[config.mk]
export PLATFORM = asap7
export DESIGN_NAME = mac_accum
export DESIGN_NICKNAME = d
export VERILOG_FILES = /design/src/rtl/mac_pkg.sv /design/src/rtl/mac_tag_pipe.sv /design/src/rtl/mac_accum.sv
export SDC_FILE = /design/constraint.sdc
export NUM_CORES = 1
export LEC_CHECK = 0
export BUFFER_PORTS_ARGS = -buffer_cell BUFx4_ASAP7_75t_R
export CAP_MARGIN = 20
export CORE_UTILIZATION = 35
export CORNER = BC
export CTS_CLUSTER_SIZE = 40
export DETAILED_ROUTE_END_ITERATION = 8
export SLEW_MARGIN = 20
export SYNTH_ARGS = -nofsm -noshare
export SYNTH_HDL_FRONTEND = slang
export SYNTH_SLANG_ARGS = --single-unit
[constraint.sdc]
# times in ps, capacitances in fF
create_clock -name clk -period 850 [get_ports clk]
set_clock_uncertainty 10 [all_clocks]
set_input_delay 85 -clock clk [delete_from_list [all_inputs] [get_ports clk]]
set_output_delay 85 -clock clk [all_outputs]
set_load 1 [all_outputs]
[src/rtl/mac_pkg.sv]
// Shared constants, pipeline tag type and the overflow-aware accumulate
// helper for the multiply-accumulate unit.
package mac_pkg;

   localparam int WIDTH_A_DEF     = 8;
   localparam int WIDTH_F_DEF     = 20;
   localparam int PIPE_STAGES_MAX = 2;
   localparam int ACC_MAX         = 64;

   typedef struct packed {
      logic valid;
      logic clear;
   } tag_t;

   typedef struct packed {
      logic [ACC_MAX-1:0] f_next;
      logic               ovf;
   } sat_res_t;

   // f and p must already fit in 'width' bits; the carry out of bit width-1
   // is the overflow, and saturation replaces the wrapped sum with all ones.
   function automatic sat_res_t sat_add(input logic [ACC_MAX-1:0] f,
                                        input logic [ACC_MAX-1:0] p,
                                        input int unsigned        width,
                                        input logic               saturate);
      logic [ACC_MAX:0]   sum;
      logic [ACC_MAX-1:0] mask;
      sat_res_t           res;
      sum        = {1'b0, f} + {1'b0, p};
      mask       = {ACC_MAX{1'b1}} >> (ACC_MAX - width);
      res.ovf    = |(sum >> width);
      res.f_next = (res.ovf && saturate) ? mask : (sum[ACC_MAX-1:0] & mask);
      return res;
   endfunction

endpackage

[src/rtl/mac_tag_pipe.sv]
// Delay line for the valid/clear tags (STAGES+1 deep, stage 0 sits beside the
// operand registers) and for the product (STAGES deep, after the multiplier).
module mac_tag_pipe
   import mac_pkg::*;
#(
   parameter int STAGES = 0,
   parameter int PW     = 16
) (
   input  logic          clk,
   input  logic          reset,
   input  tag_t          tag_in,
   input  logic [PW-1:0] p_in,
   output tag_t          tag_out,
   output logic [PW-1:0] p_out
);

   logic [STAGES:0] vld_pipe;
   logic [STAGES:0] clr_pipe;

   always_ff @(posedge clk) begin
      if (reset) begin
         vld_pipe <= '0;
         clr_pipe <= '0;
      end else begin
         vld_pipe[0] <= tag_in.valid;
         clr_pipe[0] <= tag_in.clear;
         for (int i = 1; i <= STAGES; i++) begin
            vld_pipe[i] <= vld_pipe[i-1];
            clr_pipe[i] <= clr_pipe[i-1];
         end
      end
   end

   assign tag_out.valid = vld_pipe[STAGES];
   assign tag_out.clear = clr_pipe[STAGES];

   generate
      if (STAGES == 0) begin : g_nopipe
         assign p_out = p_in;
      end else begin : g_pipe
         logic [STAGES-1:0][PW-1:0] p_q;
         always_ff @(posedge clk) begin
            if (reset) begin
               p_q <= '0;
            end else begin
               p_q[0] <= p_in;
               for (int i = 1; i < STAGES; i++) p_q[i] <= p_q[i-1];
            end
         end
         assign p_out = p_q[STAGES-1];
      end
   endgenerate

endmodule

[src/rtl/mac_accum.sv]
// Multiply-accumulate: registered operands, unsigned multiply, optional
// product pipeline, and a single-cycle accumulator with wrap/saturate overflow.
module mac_accum
   import mac_pkg::*;
#(
   parameter int WIDTH_A     = WIDTH_A_DEF,
   parameter int WIDTH_F     = WIDTH_F_DEF,
   parameter int PIPE_STAGES = 0,
   parameter int SATURATE    = 1
) (
   input  logic               clk,
   input  logic               reset,
   input  logic [WIDTH_A-1:0] a,
   input  logic [WIDTH_A-1:0] b,
   input  logic               valid_in,
   input  logic               clear_acc,
   output logic [WIDTH_F-1:0] f,
   output logic               valid_out,
   output logic               overflow
);

   localparam int PW = 2 * WIDTH_A;

   generate
      if (WIDTH_F < PW) begin : g_bad_width
         $error("mac_accum: WIDTH_F must be >= 2*WIDTH_A");
      end
      if (WIDTH_F > ACC_MAX) begin : g_bad_acc
         $error("mac_accum: WIDTH_F exceeds sat_add range");
      end
      if (PIPE_STAGES < 0 || PIPE_STAGES > PIPE_STAGES_MAX) begin : g_bad_pipe
         $error("mac_accum: PIPE_STAGES out of range");
      end
   endgenerate

   logic [WIDTH_A-1:0] a_q, b_q;
   logic [PW-1:0]      prod, p_fin;
   tag_t               tag_in, tag_fin;
   sat_res_t           sum_res;
   logic               unused_sum;

   // Operands hold on idle cycles; their tag enters the pipe every cycle.
   always_ff @(posedge clk) begin
      if (reset) begin
         a_q <= '0;
         b_q <= '0;
      end else if (valid_in) begin
         a_q <= a;
         b_q <= b;
      end
   end

   assign prod         = PW'(a_q) * PW'(b_q);
   assign tag_in.valid = valid_in;
   assign tag_in.clear = valid_in & clear_acc;

   mac_tag_pipe #(
      .STAGES (PIPE_STAGES),
      .PW     (PW)
   ) u_tag_pipe (
      .clk     (clk),
      .reset   (reset),
      .tag_in  (tag_in),
      .p_in    (prod),
      .tag_out (tag_fin),
      .p_out   (p_fin)
   );

   assign sum_res    = sat_add(ACC_MAX'(f), ACC_MAX'(p_fin), WIDTH_F, SATURATE != 0);
   assign unused_sum = ^sum_res.f_next;

   // Feedback through f closes in one cycle regardless of pipeline depth.
   always_ff @(posedge clk) begin
      if (reset) begin
         f         <= '0;
         valid_out <= 1'b0;
         overflow  <= 1'b0;
      end else begin
         valid_out <= tag_fin.valid;
         if (tag_fin.valid) begin
            if (tag_fin.clear) begin
               f        <= WIDTH_F'(p_fin);
               overflow <= 1'b0;
            end else begin
               f <= sum_res.f_next[WIDTH_F-1:0];
               if (sum_res.ovf) overflow <= 1'b1;
            end
         end
      end
   end

endmodule

==> metrics.cfg, run 1 <==
[outcome]
status=complete, no violations

[clocking]
cts_made_buffers=5
cts_buffer_depth=2
cts_sinks=40
root_buffer=BUFx4
clk-insertion-delay-late_ps=44
cts.clk_slew.worst_paths_ps=20
postCtsHoldBufs=0
cts_tree=done
cts_setup_buffers=0
cts-resized-gates=0
h-tree-depth=2

[detailed_routing]
drc=0
finalWirelength_um=1224
detail-route-antenna-nets=0
via_per_inst=6.734
drt_iter0_markers=190
num_vias=4761
drt_pass1_iterations=4
wl_per_cell_um=1.731

[worst_setup_path]
critical_path_required_ps=871
cp_common_cell=FAx1
worstPathArrival_ps=805
r2r_cells=24
max_stage_delay_ps=82
crit_path_end_kind=flip-flop
crit_type=reg2reg
worstPathCellList=OR4x1 > INVx1 > FAx1 > XOR2x2 > FAx1 > INVx1 > FAx1 > INVx1 > FAx1 > INVx1 > FAx1 > OA22x2 > AND5x1 > AO21x1 > FAx1 > INVx1 > MAJx2 > MAJx2 > AO221x1 > OA211x2 > OR3x2 > AO21x1 > OA211x2 > OAI22x1
cp_num_buf_inv=5
r2r_end=f[9]
path_depth=24
critPathSlowestCell=FAx1
reg2reg_from=a_q[0]
crit_family=adder cells
ff2ff_setup_slack_ps=66
crit_path_max_fanout=19
critPathLaunchType=flip-flop

[logic_synthesis]
yosysMostFrequentCell=INVx1
synth_seq_cells=40
synthTopCellsByArea=DFFHQNx1 (16%), FAx1 (12%), XNOR2x2 (9.5%), NOR2x1 (9.4%), INVx1 (5.6%)
yosysTopAreaCell=DFFHQNx1
yosysSeqAreaShare_pct=16.47
synth_area_um2=70.80
ys_warn_count=1
synth_cell_types=40
synth_top_area_share_pct=16.47
ys_async_sr_fraction_pct=0
syn_nets=655
synth_top_cells_by_count=INVx1 (90), NOR2x1 (76), XNOR2x2 (42)
ys.flop_type=DFFHQNx1
syn-mean-instance-area_um2=0.1190
syn_inst=595

[min_path]
min_to=f[9]
hold_start=f[9]
hold_depth=1
worstHoldPathType=reg2reg

[timing]
setup_viol=0
report.final.slew_viol_count=0
rsz0062_at_grt=no
period_needed_ps=784.2
worstMarginPinSlew_ps=182.6
holdWs_ps=33.90
period_share_pct=92.25
tns_ps=0
relSlewSlack_pct=42.95
hold_violations=0
fmaxAchievable_mhz=1275

[final_layout]
n_antenna_cell=0
fin_cells=707
drive_gt1_share_pct=34.16
areaGrowthSynthToFinish_pct=6.488
fin_nets=662

[global_routing]
grt_first_pass_wirelength_um=2107
grt_start_max_net_pins=33
grt-ovfl-total=0
grt_pass1_vias=4591
grtUsageTotal_pct=5.909

[die]
core_area_um2=198.6
initial_core_util_pct=35.64
boundaryPins=42
die-area_um2=263.2
die_h_um=16.22
die_x_um=16.22
core.rowCount=52

[placed_design]
port-buffer-count=41
placed_cells=699
place.gp.congestion=0.5439
hpwl_um=1019

[run]
cap_violations=0

[pwr]
power.density_nw_per_um2=3314
ir_drop_uv=876.6
power_uw=249.8
p_leak_nw=50.77

==> layout by cell type (no fill, tap or decap), types with 11 or more instances in the layout <==
cell      count
INVx1        90
NOR2x1       76
BUFx4        46
XNOR2x2      42
FAx1         40
DFFHQNx1     40
NAND2x1      31
AO21x1       30
OA211x2      29
MAJx2        18
OR2x2        18
AND2x2       16
AND3x1       13
OAI22x1      13
OR3x1        11
XOR2x2       11
==> report_power, final <==
part	internal (mW)	leakage [nW]	switching, mW	total, mW
Combinational	0.0597	43.7	0.0545	0.114
Clock	0.0186	0.598	0.0263	0.0448
Sequential	0.0765	6.50	0.0143	0.0908
Total	0.155	50.8	0.0950	0.250
==> worst reg2reg max path: cells and delay by family, from the launching register on <==
| family | cells | stage delay [ps] |
|---|---|---|
| AOI/OAI and AO/OA | 7 | 232 |
| xor gates and xnor gates | 1 | 36 |
| adders and majority gates | 8 | 268 |
| and+or+nand+nor | 3 | 89 |
| buffers and inverters | 5 | 63 |
| DFF | 1 | 73 |
==> through the flow <==
| stage | utilization, % | instance area, µm² | setup slack [ps] |
|---|---|---|---|
| after CTS | 37.96 | 75.39 | 64.39 |
| final | 37.96 | 75.39 | 65.84 |
| after floorplan | - | 70.80 | 158.2 |
| after global placement | 37.55 | 74.59 | 80.74 |
| after global routing | 37.96 | 75.39 | 36.65 |
| after detailed placement | 37.55 | 74.59 | 69.66 |
==> area by class of cell <==
| type | count | area, µm² |
|---|---|---|
| Timing Repair Buffer | 41 | 4.184 |
| Clock inverter | 2 | 0.1750 |
| Multi-Input combinational cell | 424 | 51.77 |
| Fill cell | 980 | 123.2 |
| Sequential cell | 40 | 11.66 |
| Clock buffer | 6 | 0.6269 |
| Tap cell | 104 | 3.033 |
| Inverter | 90 | 3.937 |
==> cell families (layout without fill, tap and decap cells) <==
group                      count (synthesis)  in the layout  synth area share (%)
buffers and inverters                    131            139                 10.40
DFF                                       40             40                 16.47
AOI/OAI and AO/OA                        126            126                 21.81
xor gates and xnor gates                  56             56                 12.75
and+or+nand+nor                          184            184                 23.70
adders and majority gates                 58             58                 14.87
==> per-layer routing <==
layer	up-vias	track usage [%]	share of wire (%)	wire, µm
M1	1873	-	-	-
M2	2680	13.75	40	495
M3	187	12.17	51	622
M4	21	1.703	7.1	87
M5	0	0.9153	1.6	19
M6	0	0	0	0
M7	-	0	0	0
==> worst max path at each step <==
stage,from,to,slack [ps]
after floorplan,a_q[0],f[15],158
after global placement,a_q[0],f[9],81
after detailed placement,a_q[0],f[9],70
after CTS,a_q[0],f[9],64
after global routing,a_q[0],f[9],37
final,a_q[0],f[9],66
==> flip-flops by register name, indices dropped and copies added, names as in the netlist <==
name,flops
u_tag_pipe.clr_pipe,1
overflow,1
a_q,8
b_q,8
f,20
u_tag_pipe.vld_pipe,1
valid_out,1
Power figures use the tool's default switching activity.
==> run 2, diff against run 1 <==
CELL_PAD_IN_SITES_DETAIL_PLACEMENT = 1   (was default)
CELL_PAD_IN_SITES_GLOBAL_PLACEMENT = 1   (was default)
PLACE_DENSITY_LB_ADDON = 0.1   (was default)
==> run 2 against run 1 <==
Effect of this change:
- sequential share of layout area shrank 0.086 points
- global-route usage grew 0.75 points
- critical path type unchanged
- via count shrank 2.3%
- critical path depth is the same
==> metrics.cfg, run 2 (synthesis results as in run 1) <==
[global_routing]
grt_first_pass_wirelength_um=2317  ; was 2107 µm
grt_pass1_vias=4800  ; was 4591
grt-ovfl-total=0  ; unchanged
grt_start_max_net_pins=33  ; unchanged
grtUsageTotal_pct=6.655  ; was 5.909%

[final_layout]
areaGrowthSynthToFinish_pct=7.085  ; was 6.488%
fin_nets=663  ; was 662
regArea_um2=11.66  ; unchanged
multi_input_area_um2=51.77  ; unchanged
reg_top3=f: 20 flops, a_q: 8 flops, b_q: 8 flops  ; unchanged
final_common_cell=INVx1  ; unchanged
largest-register=f  ; unchanged
mostFrequentLayoutCells=INVx1 (90), NOR2x1 (76), BUFx4 (46), XNOR2x2 (42)  ; unchanged
largest_reg_flops=20  ; unchanged
fin_util_pct=38.17  ; was 37.96%
drive_gt1_share_pct=34.27  ; was 34.16%
fin_cells=708  ; was 707
n_antenna_cell=0  ; unchanged
fillCellCount=1223  ; was 980

[clocking]
cts-resized-gates=0  ; unchanged
cts_tree=done  ; unchanged
clk-insertion-delay-late_ps=46  ; was 44 ps
cts_sinks=40  ; unchanged
cts.clk_slew.worst_paths_ps=22  ; was 20 ps
postCtsHoldBufs=0  ; unchanged
cts_made_buffers=5  ; unchanged
root_buffer=BUFx4  ; unchanged
cts_setup_buffers=0  ; unchanged
cts_buffer_depth=2  ; unchanged
h-tree-depth=2  ; unchanged

[die]
initial_core_util_pct=35.64  ; unchanged
core_area_um2=198.6  ; unchanged
die_x_um=16.22  ; unchanged
core.rowCount=52  ; unchanged
die-area_um2=263.2  ; unchanged
die_h_um=16.22  ; unchanged
boundaryPins=42  ; unchanged

[worst_setup_path]
critPathLaunchType=flip-flop  ; unchanged
critPathSlowestCell=FAx1  ; unchanged
critical_path_required_ps=873  ; was 871 ps
cp_common_cell=FAx1  ; unchanged
worstPathCellList=OR4x1 > INVx1 > FAx1 > XOR2x2 > FAx1 > INVx1 > FAx1 > INVx1 > FAx1 > INVx1 > FAx1 > OA22x2 > AND5x1 > AO21x1 > FAx1 > INVx1 > MAJx2 > MAJx2 > AO221x1 > OA211x2 > OR3x2 > AO21x1 > OA211x2 > OAI22x1  ; unchanged
max_stage_delay_ps=81  ; was 82 ps
crit_path_end_kind=flip-flop  ; unchanged
crit_family=adder cells  ; unchanged
crit_type=reg2reg  ; unchanged
worstPathArrival_ps=804  ; was 805 ps
cp_num_buf_inv=5  ; unchanged
crit_path_max_fanout=19  ; unchanged

[timing]
report.final.slew_viol_count=0  ; unchanged
relSlewSlack_pct=42.44  ; was 42.95%
rsz0062_at_grt=no  ; unchanged
hold_violations=0  ; unchanged
fmaxAchievable_mhz=1280  ; was 1275 MHz
period_needed_ps=781.4  ; was 784.2 ps
worstMarginPinSlew_ps=184.2  ; was 182.6 ps
period_share_pct=91.93  ; was 92.25%
setup_ws_ps=68.61  ; was 65.84 ps
tns_ps=0  ; unchanged
setup_viol=0  ; unchanged

[detailed_routing]
finalWirelength_um=1368  ; was 1224 µm
detail-route-antenna-nets=0  ; unchanged
num_vias=4650  ; was 4761
wl_per_cell_um=1.932  ; was 1.731 µm
drt_iter0_markers=105  ; was 190
drt_pass1_iterations=2  ; was 4
via_per_inst=6.568  ; was 6.734
drc=0  ; unchanged

[pwr]
intPower_uw=167.8  ; was 154.8 µW
ir_drop_uv=959.1  ; was 876.6 µV
clkPwrFrac_pct=22.8  ; was 17.9%
power.density_nw_per_um2=3512  ; was 3314 nW/µm²
seqPwrFrac_pct=34.0  ; was 36.3%
p_sw_uw=98.41  ; was 95.03 µW
swShare_pct=36.96  ; was 38.03%
p_leak_nw=51.25  ; was 50.77 nW
p_comb_share_pct=43.2  ; was 45.7%

[placed_design]
dp_slack_ps=67.58  ; was 69.66 ps
place.gp.congestion=0.5238  ; was 0.5439
placed_cells=700  ; was 699
hpwl_um=1133  ; was 1019 µm
port-buffer-count=41  ; unchanged

[min_path]
worstHoldPathType=reg2reg  ; unchanged

[outcome]
status=complete, no violations  ; unchanged

[run]
cap_violations=0  ; unchanged

run 2: area by class of cell:
type,instances,area share (%)
clock inverters,2,0.2500
multi-input cells,424,68.29
flip-flops and latches,40,15.38
clock buffers,6,1.250
inverters,90,5.192
repair buffers,42,5.635
well taps,104,4.000
run 2: worst paths after layout:
| check | from | to | slack (ps) | cells after the start |
|---|---|---|---|---|
| min | f[9] | f[9] | 34 | 1 |
| max reg2reg | a_q[0] | f[9] | 69 | 24 |
| min reg2reg | f[9] | f[9] | 34 | 1 |
| max | a_q[0] | f[9] | 69 | 24 |
run 2: per-layer routing:
| layer | global-route usage [%] | vias up | wire length, µm |
|---|---|---|---|
| M7 | 0 | - | 0 |
| M6 | 0 | 0 | 0 |
| M5 | 1.132 | 0 | 22 |
| M4 | 1.539 | 25 | 47 |
| M3 | 14.30 | 94 | 715 |
| M2 | 15.03 | 2657 | 583 |
| M1 | - | 1874 | - |
run 2: power by group through the flow:
stage	combinational, mW	clock [mW]	sequential, mW
2_1_floorplan	0.115	0	0.0818
3_3_place_gp	0.115	0	0.0934
3_5_place_dp	0.116	0	0.0936
4_1_cts	0.116	0.0617	0.0908
5_1_grt	0.121	0.0630	0.0915
6_report	0.115	0.0607	0.0905
run 2: through the flow:
step	power [mW]	hold WS [ps]	cell area, µm²
finish	0.2663	33.55	75.82
global placement	0.2084	32.61	74.68
CTS	0.2686	33.35	75.82
detailed placement	0.2096	32.99	74.68
global route	0.2756	34.54	75.82
floorplan	0.1970	30.20	70.80
==> run 3, diff against run 2 <==
REMOVE_ABC_BUFFERS = 1   (was default)
==> run 3 against run 2 <==
Effect of this change:
- sequential share of layout area rose by 0.068 points
- combinational power about the same
- first-iteration DRC count fell by 22%
- register-to-register slack is essentially flat
- die area did not move
- total power fell by 5.4%
- largest cell class unchanged
- fmax decreased by 0.18%
- count of clock-buffer cells in the layout did not move
- final cell count is the same
==> metrics.cfg, run 3 (synthesis results as in run 1) <==
[outcome]
status=complete, no violations  ; unchanged

[timing]
hold_violations=0  ; unchanged
setup_viol=0  ; unchanged
report.final.slew_viol_count=0  ; unchanged
worstMarginPinSlew_ps=185.2  ; was 184.2 ps
rsz0062_at_grt=no  ; unchanged
relSlewSlack_pct=42.13  ; was 42.44%
period_share_pct=92.10  ; was 91.93%
period_needed_ps=782.8  ; was 781.4 ps
tns_ps=0  ; unchanged
fmaxAchievable_mhz=1277  ; was 1280 MHz

[pwr]
ir_drop_uv=873.4  ; was 959.1 µV
power.density_nw_per_um2=3337  ; was 3512 nW/µm²
p_leak_nw=50.86  ; was 51.25 nW

[worst_setup_path]
crit_type=reg2reg  ; unchanged
cp_num_buf_inv=5  ; unchanged
critical_path_required_ps=872  ; was 873 ps
worstPathArrival_ps=805  ; was 804 ps
critPathSlowestCell=FAx1  ; unchanged
worstPathCellList=OR4x1 > INVx1 > FAx1 > XOR2x2 > FAx1 > INVx1 > FAx1 > INVx1 > FAx1 > INVx1 > FAx1 > OA22x2 > AND5x1 > AO21x1 > FAx1 > INVx1 > MAJx2 > MAJx2 > AO221x1 > OA211x2 > OR3x2 > AO21x1 > OA211x2 > OAI22x1  ; unchanged
r2r_cells=24  ; unchanged
reg2reg_from=a_q[0]  ; unchanged
max_stage_delay_ps=81  ; about the same
crit_path_max_fanout=19  ; unchanged
crit_family=adder cells  ; unchanged
ff2ff_setup_slack_ps=67  ; was 69 ps
crit_path_end_kind=flip-flop  ; unchanged
r2r_end=f[9]  ; unchanged
cp_common_cell=FAx1  ; unchanged
critPathLaunchType=flip-flop  ; unchanged

[clocking]
postCtsHoldBufs=0  ; unchanged
cts.clk_slew.worst_paths_ps=21  ; was 22 ps
cts_buffer_depth=2  ; unchanged
root_buffer=BUFx4  ; unchanged
clk-insertion-delay-late_ps=45  ; was 46 ps
cts_made_buffers=5  ; unchanged
cts_tree=done  ; unchanged
cts-resized-gates=0  ; unchanged
cts_setup_buffers=0  ; unchanged
h-tree-depth=2  ; unchanged
cts_sinks=40  ; unchanged

[detailed_routing]
m3_length_um=697  ; was 715 µm
wl_m2_um=575  ; was 583 µm
drt_pass1_iterations=3  ; was 2
drc=0  ; unchanged
num_vias=4621  ; was 4650
m4_length_um=61  ; was 47 µm
wl_per_cell_um=1.912  ; was 1.932 µm
via_per_inst=6.527  ; was 6.568
finalWirelength_um=1354  ; was 1368 µm
drt_iter0_markers=82  ; was 105
detail-route-antenna-nets=0  ; unchanged

[final_layout]
fin_util_pct=38.00  ; was 38.17%
n_antenna_cell=0  ; unchanged
largest-register=f  ; unchanged
final_common_cell=INVx1  ; unchanged
reg_top3=f: 20 flops, a_q: 8 flops, b_q: 8 flops  ; unchanged
mostFrequentLayoutCells=INVx1 (90), NOR2x1 (76), BUFx4 (46), XNOR2x2 (42)  ; unchanged
areaGrowthSynthToFinish_pct=6.611  ; was 7.085%
drive_gt1_share_pct=34.27  ; unchanged
largest_reg_flops=20  ; unchanged
fin_nets=663  ; unchanged

[global_routing]
grt-ovfl-total=0  ; unchanged
grt-busiest-layer=M2  ; unchanged
gr-usage-m3_pct=13.84  ; was 14.30%
grt_pass1_vias=4776  ; was 4800
grt_first_pass_wirelength_um=2277  ; was 2317 µm
grtUsageTotal_pct=6.541  ; was 6.655%
m2_usage_pct=15.01  ; was 15.03%
grt_start_max_net_pins=33  ; unchanged
m4_usage_pct=1.599  ; was 1.539%

[min_path]
hold_start=f[9]  ; unchanged
min_to=f[9]  ; unchanged
worstHoldPathType=reg2reg  ; unchanged
hold_depth=1  ; unchanged

[placed_design]
place.gp.congestion=0.5360  ; was 0.5238
port-buffer-count=41  ; unchanged
hpwl_um=1114  ; was 1133 µm

[die]
die_h_um=16.22  ; unchanged
die-area_um2=263.2  ; unchanged
core_area_um2=198.6  ; unchanged
boundaryPins=42  ; unchanged
die_x_um=16.22  ; unchanged
initial_core_util_pct=35.64  ; unchanged
core.rowCount=52  ; unchanged

[run]
cap_violations=0  ; unchanged

run 3: through the flow:
step | area [µm²] | setup slack, ps | hold slack (ps) | power [mW] | cells
after floorplan | 67.37 | 124.4 | 30.21 | 0.1924 | 554
after global placement | 74.68 | 78.40 | 32.77 | 0.2082 | 700
after detailed placement | 74.68 | 66.83 | 33.78 | 0.2095 | 700
after CTS | 75.48 | 62.55 | 34.17 | 0.2541 | 708
after global routing | 75.48 | 32.92 | 36.42 | 0.2618 | 708
final | 75.48 | 67.18 | 33.79 | 0.2519 | 708
run 3: where the power goes:
group          switching (mW)  leakage [nW]  total [mW]  internal (mW)
sequential             0.0143          6.50      0.0908         0.0765
clock                  0.0275         0.598      0.0461         0.0186
combinational          0.0551          43.8       0.115         0.0599
run 3: final cells by class:
cell class	instances	area, µm²
clock buffer	6	0.6269
multi-input combinational	424	51.77
clock inverter	2	0.1750
timing repair buffer	42	4.272
fill	1197	123.2
tap	104	3.033
inverter	90	3.937
sequential	40	11.66
run 3: worst max path at each step:
stage / from / end / slack, ps / depth (start not counted)
after floorplan: a_q[0] / f[9] / 124 / 24
after global placement: a_q[0] / f[9] / 78 / 24
after detailed placement: a_q[0] / f[9] / 67 / 24
after CTS: a_q[0] / f[9] / 63 / 24
after global routing: a_q[0] / f[9] / 33 / 23
final: a_q[0] / f[9] / 67 / 24
run 3: metal layers:
metal	up-vias	part of all wire, %
M6	0	0
M3	110	51
M5	0	1.5
M4	21	4.5
M7	-	0
M2	2616	42
M1	1874	-
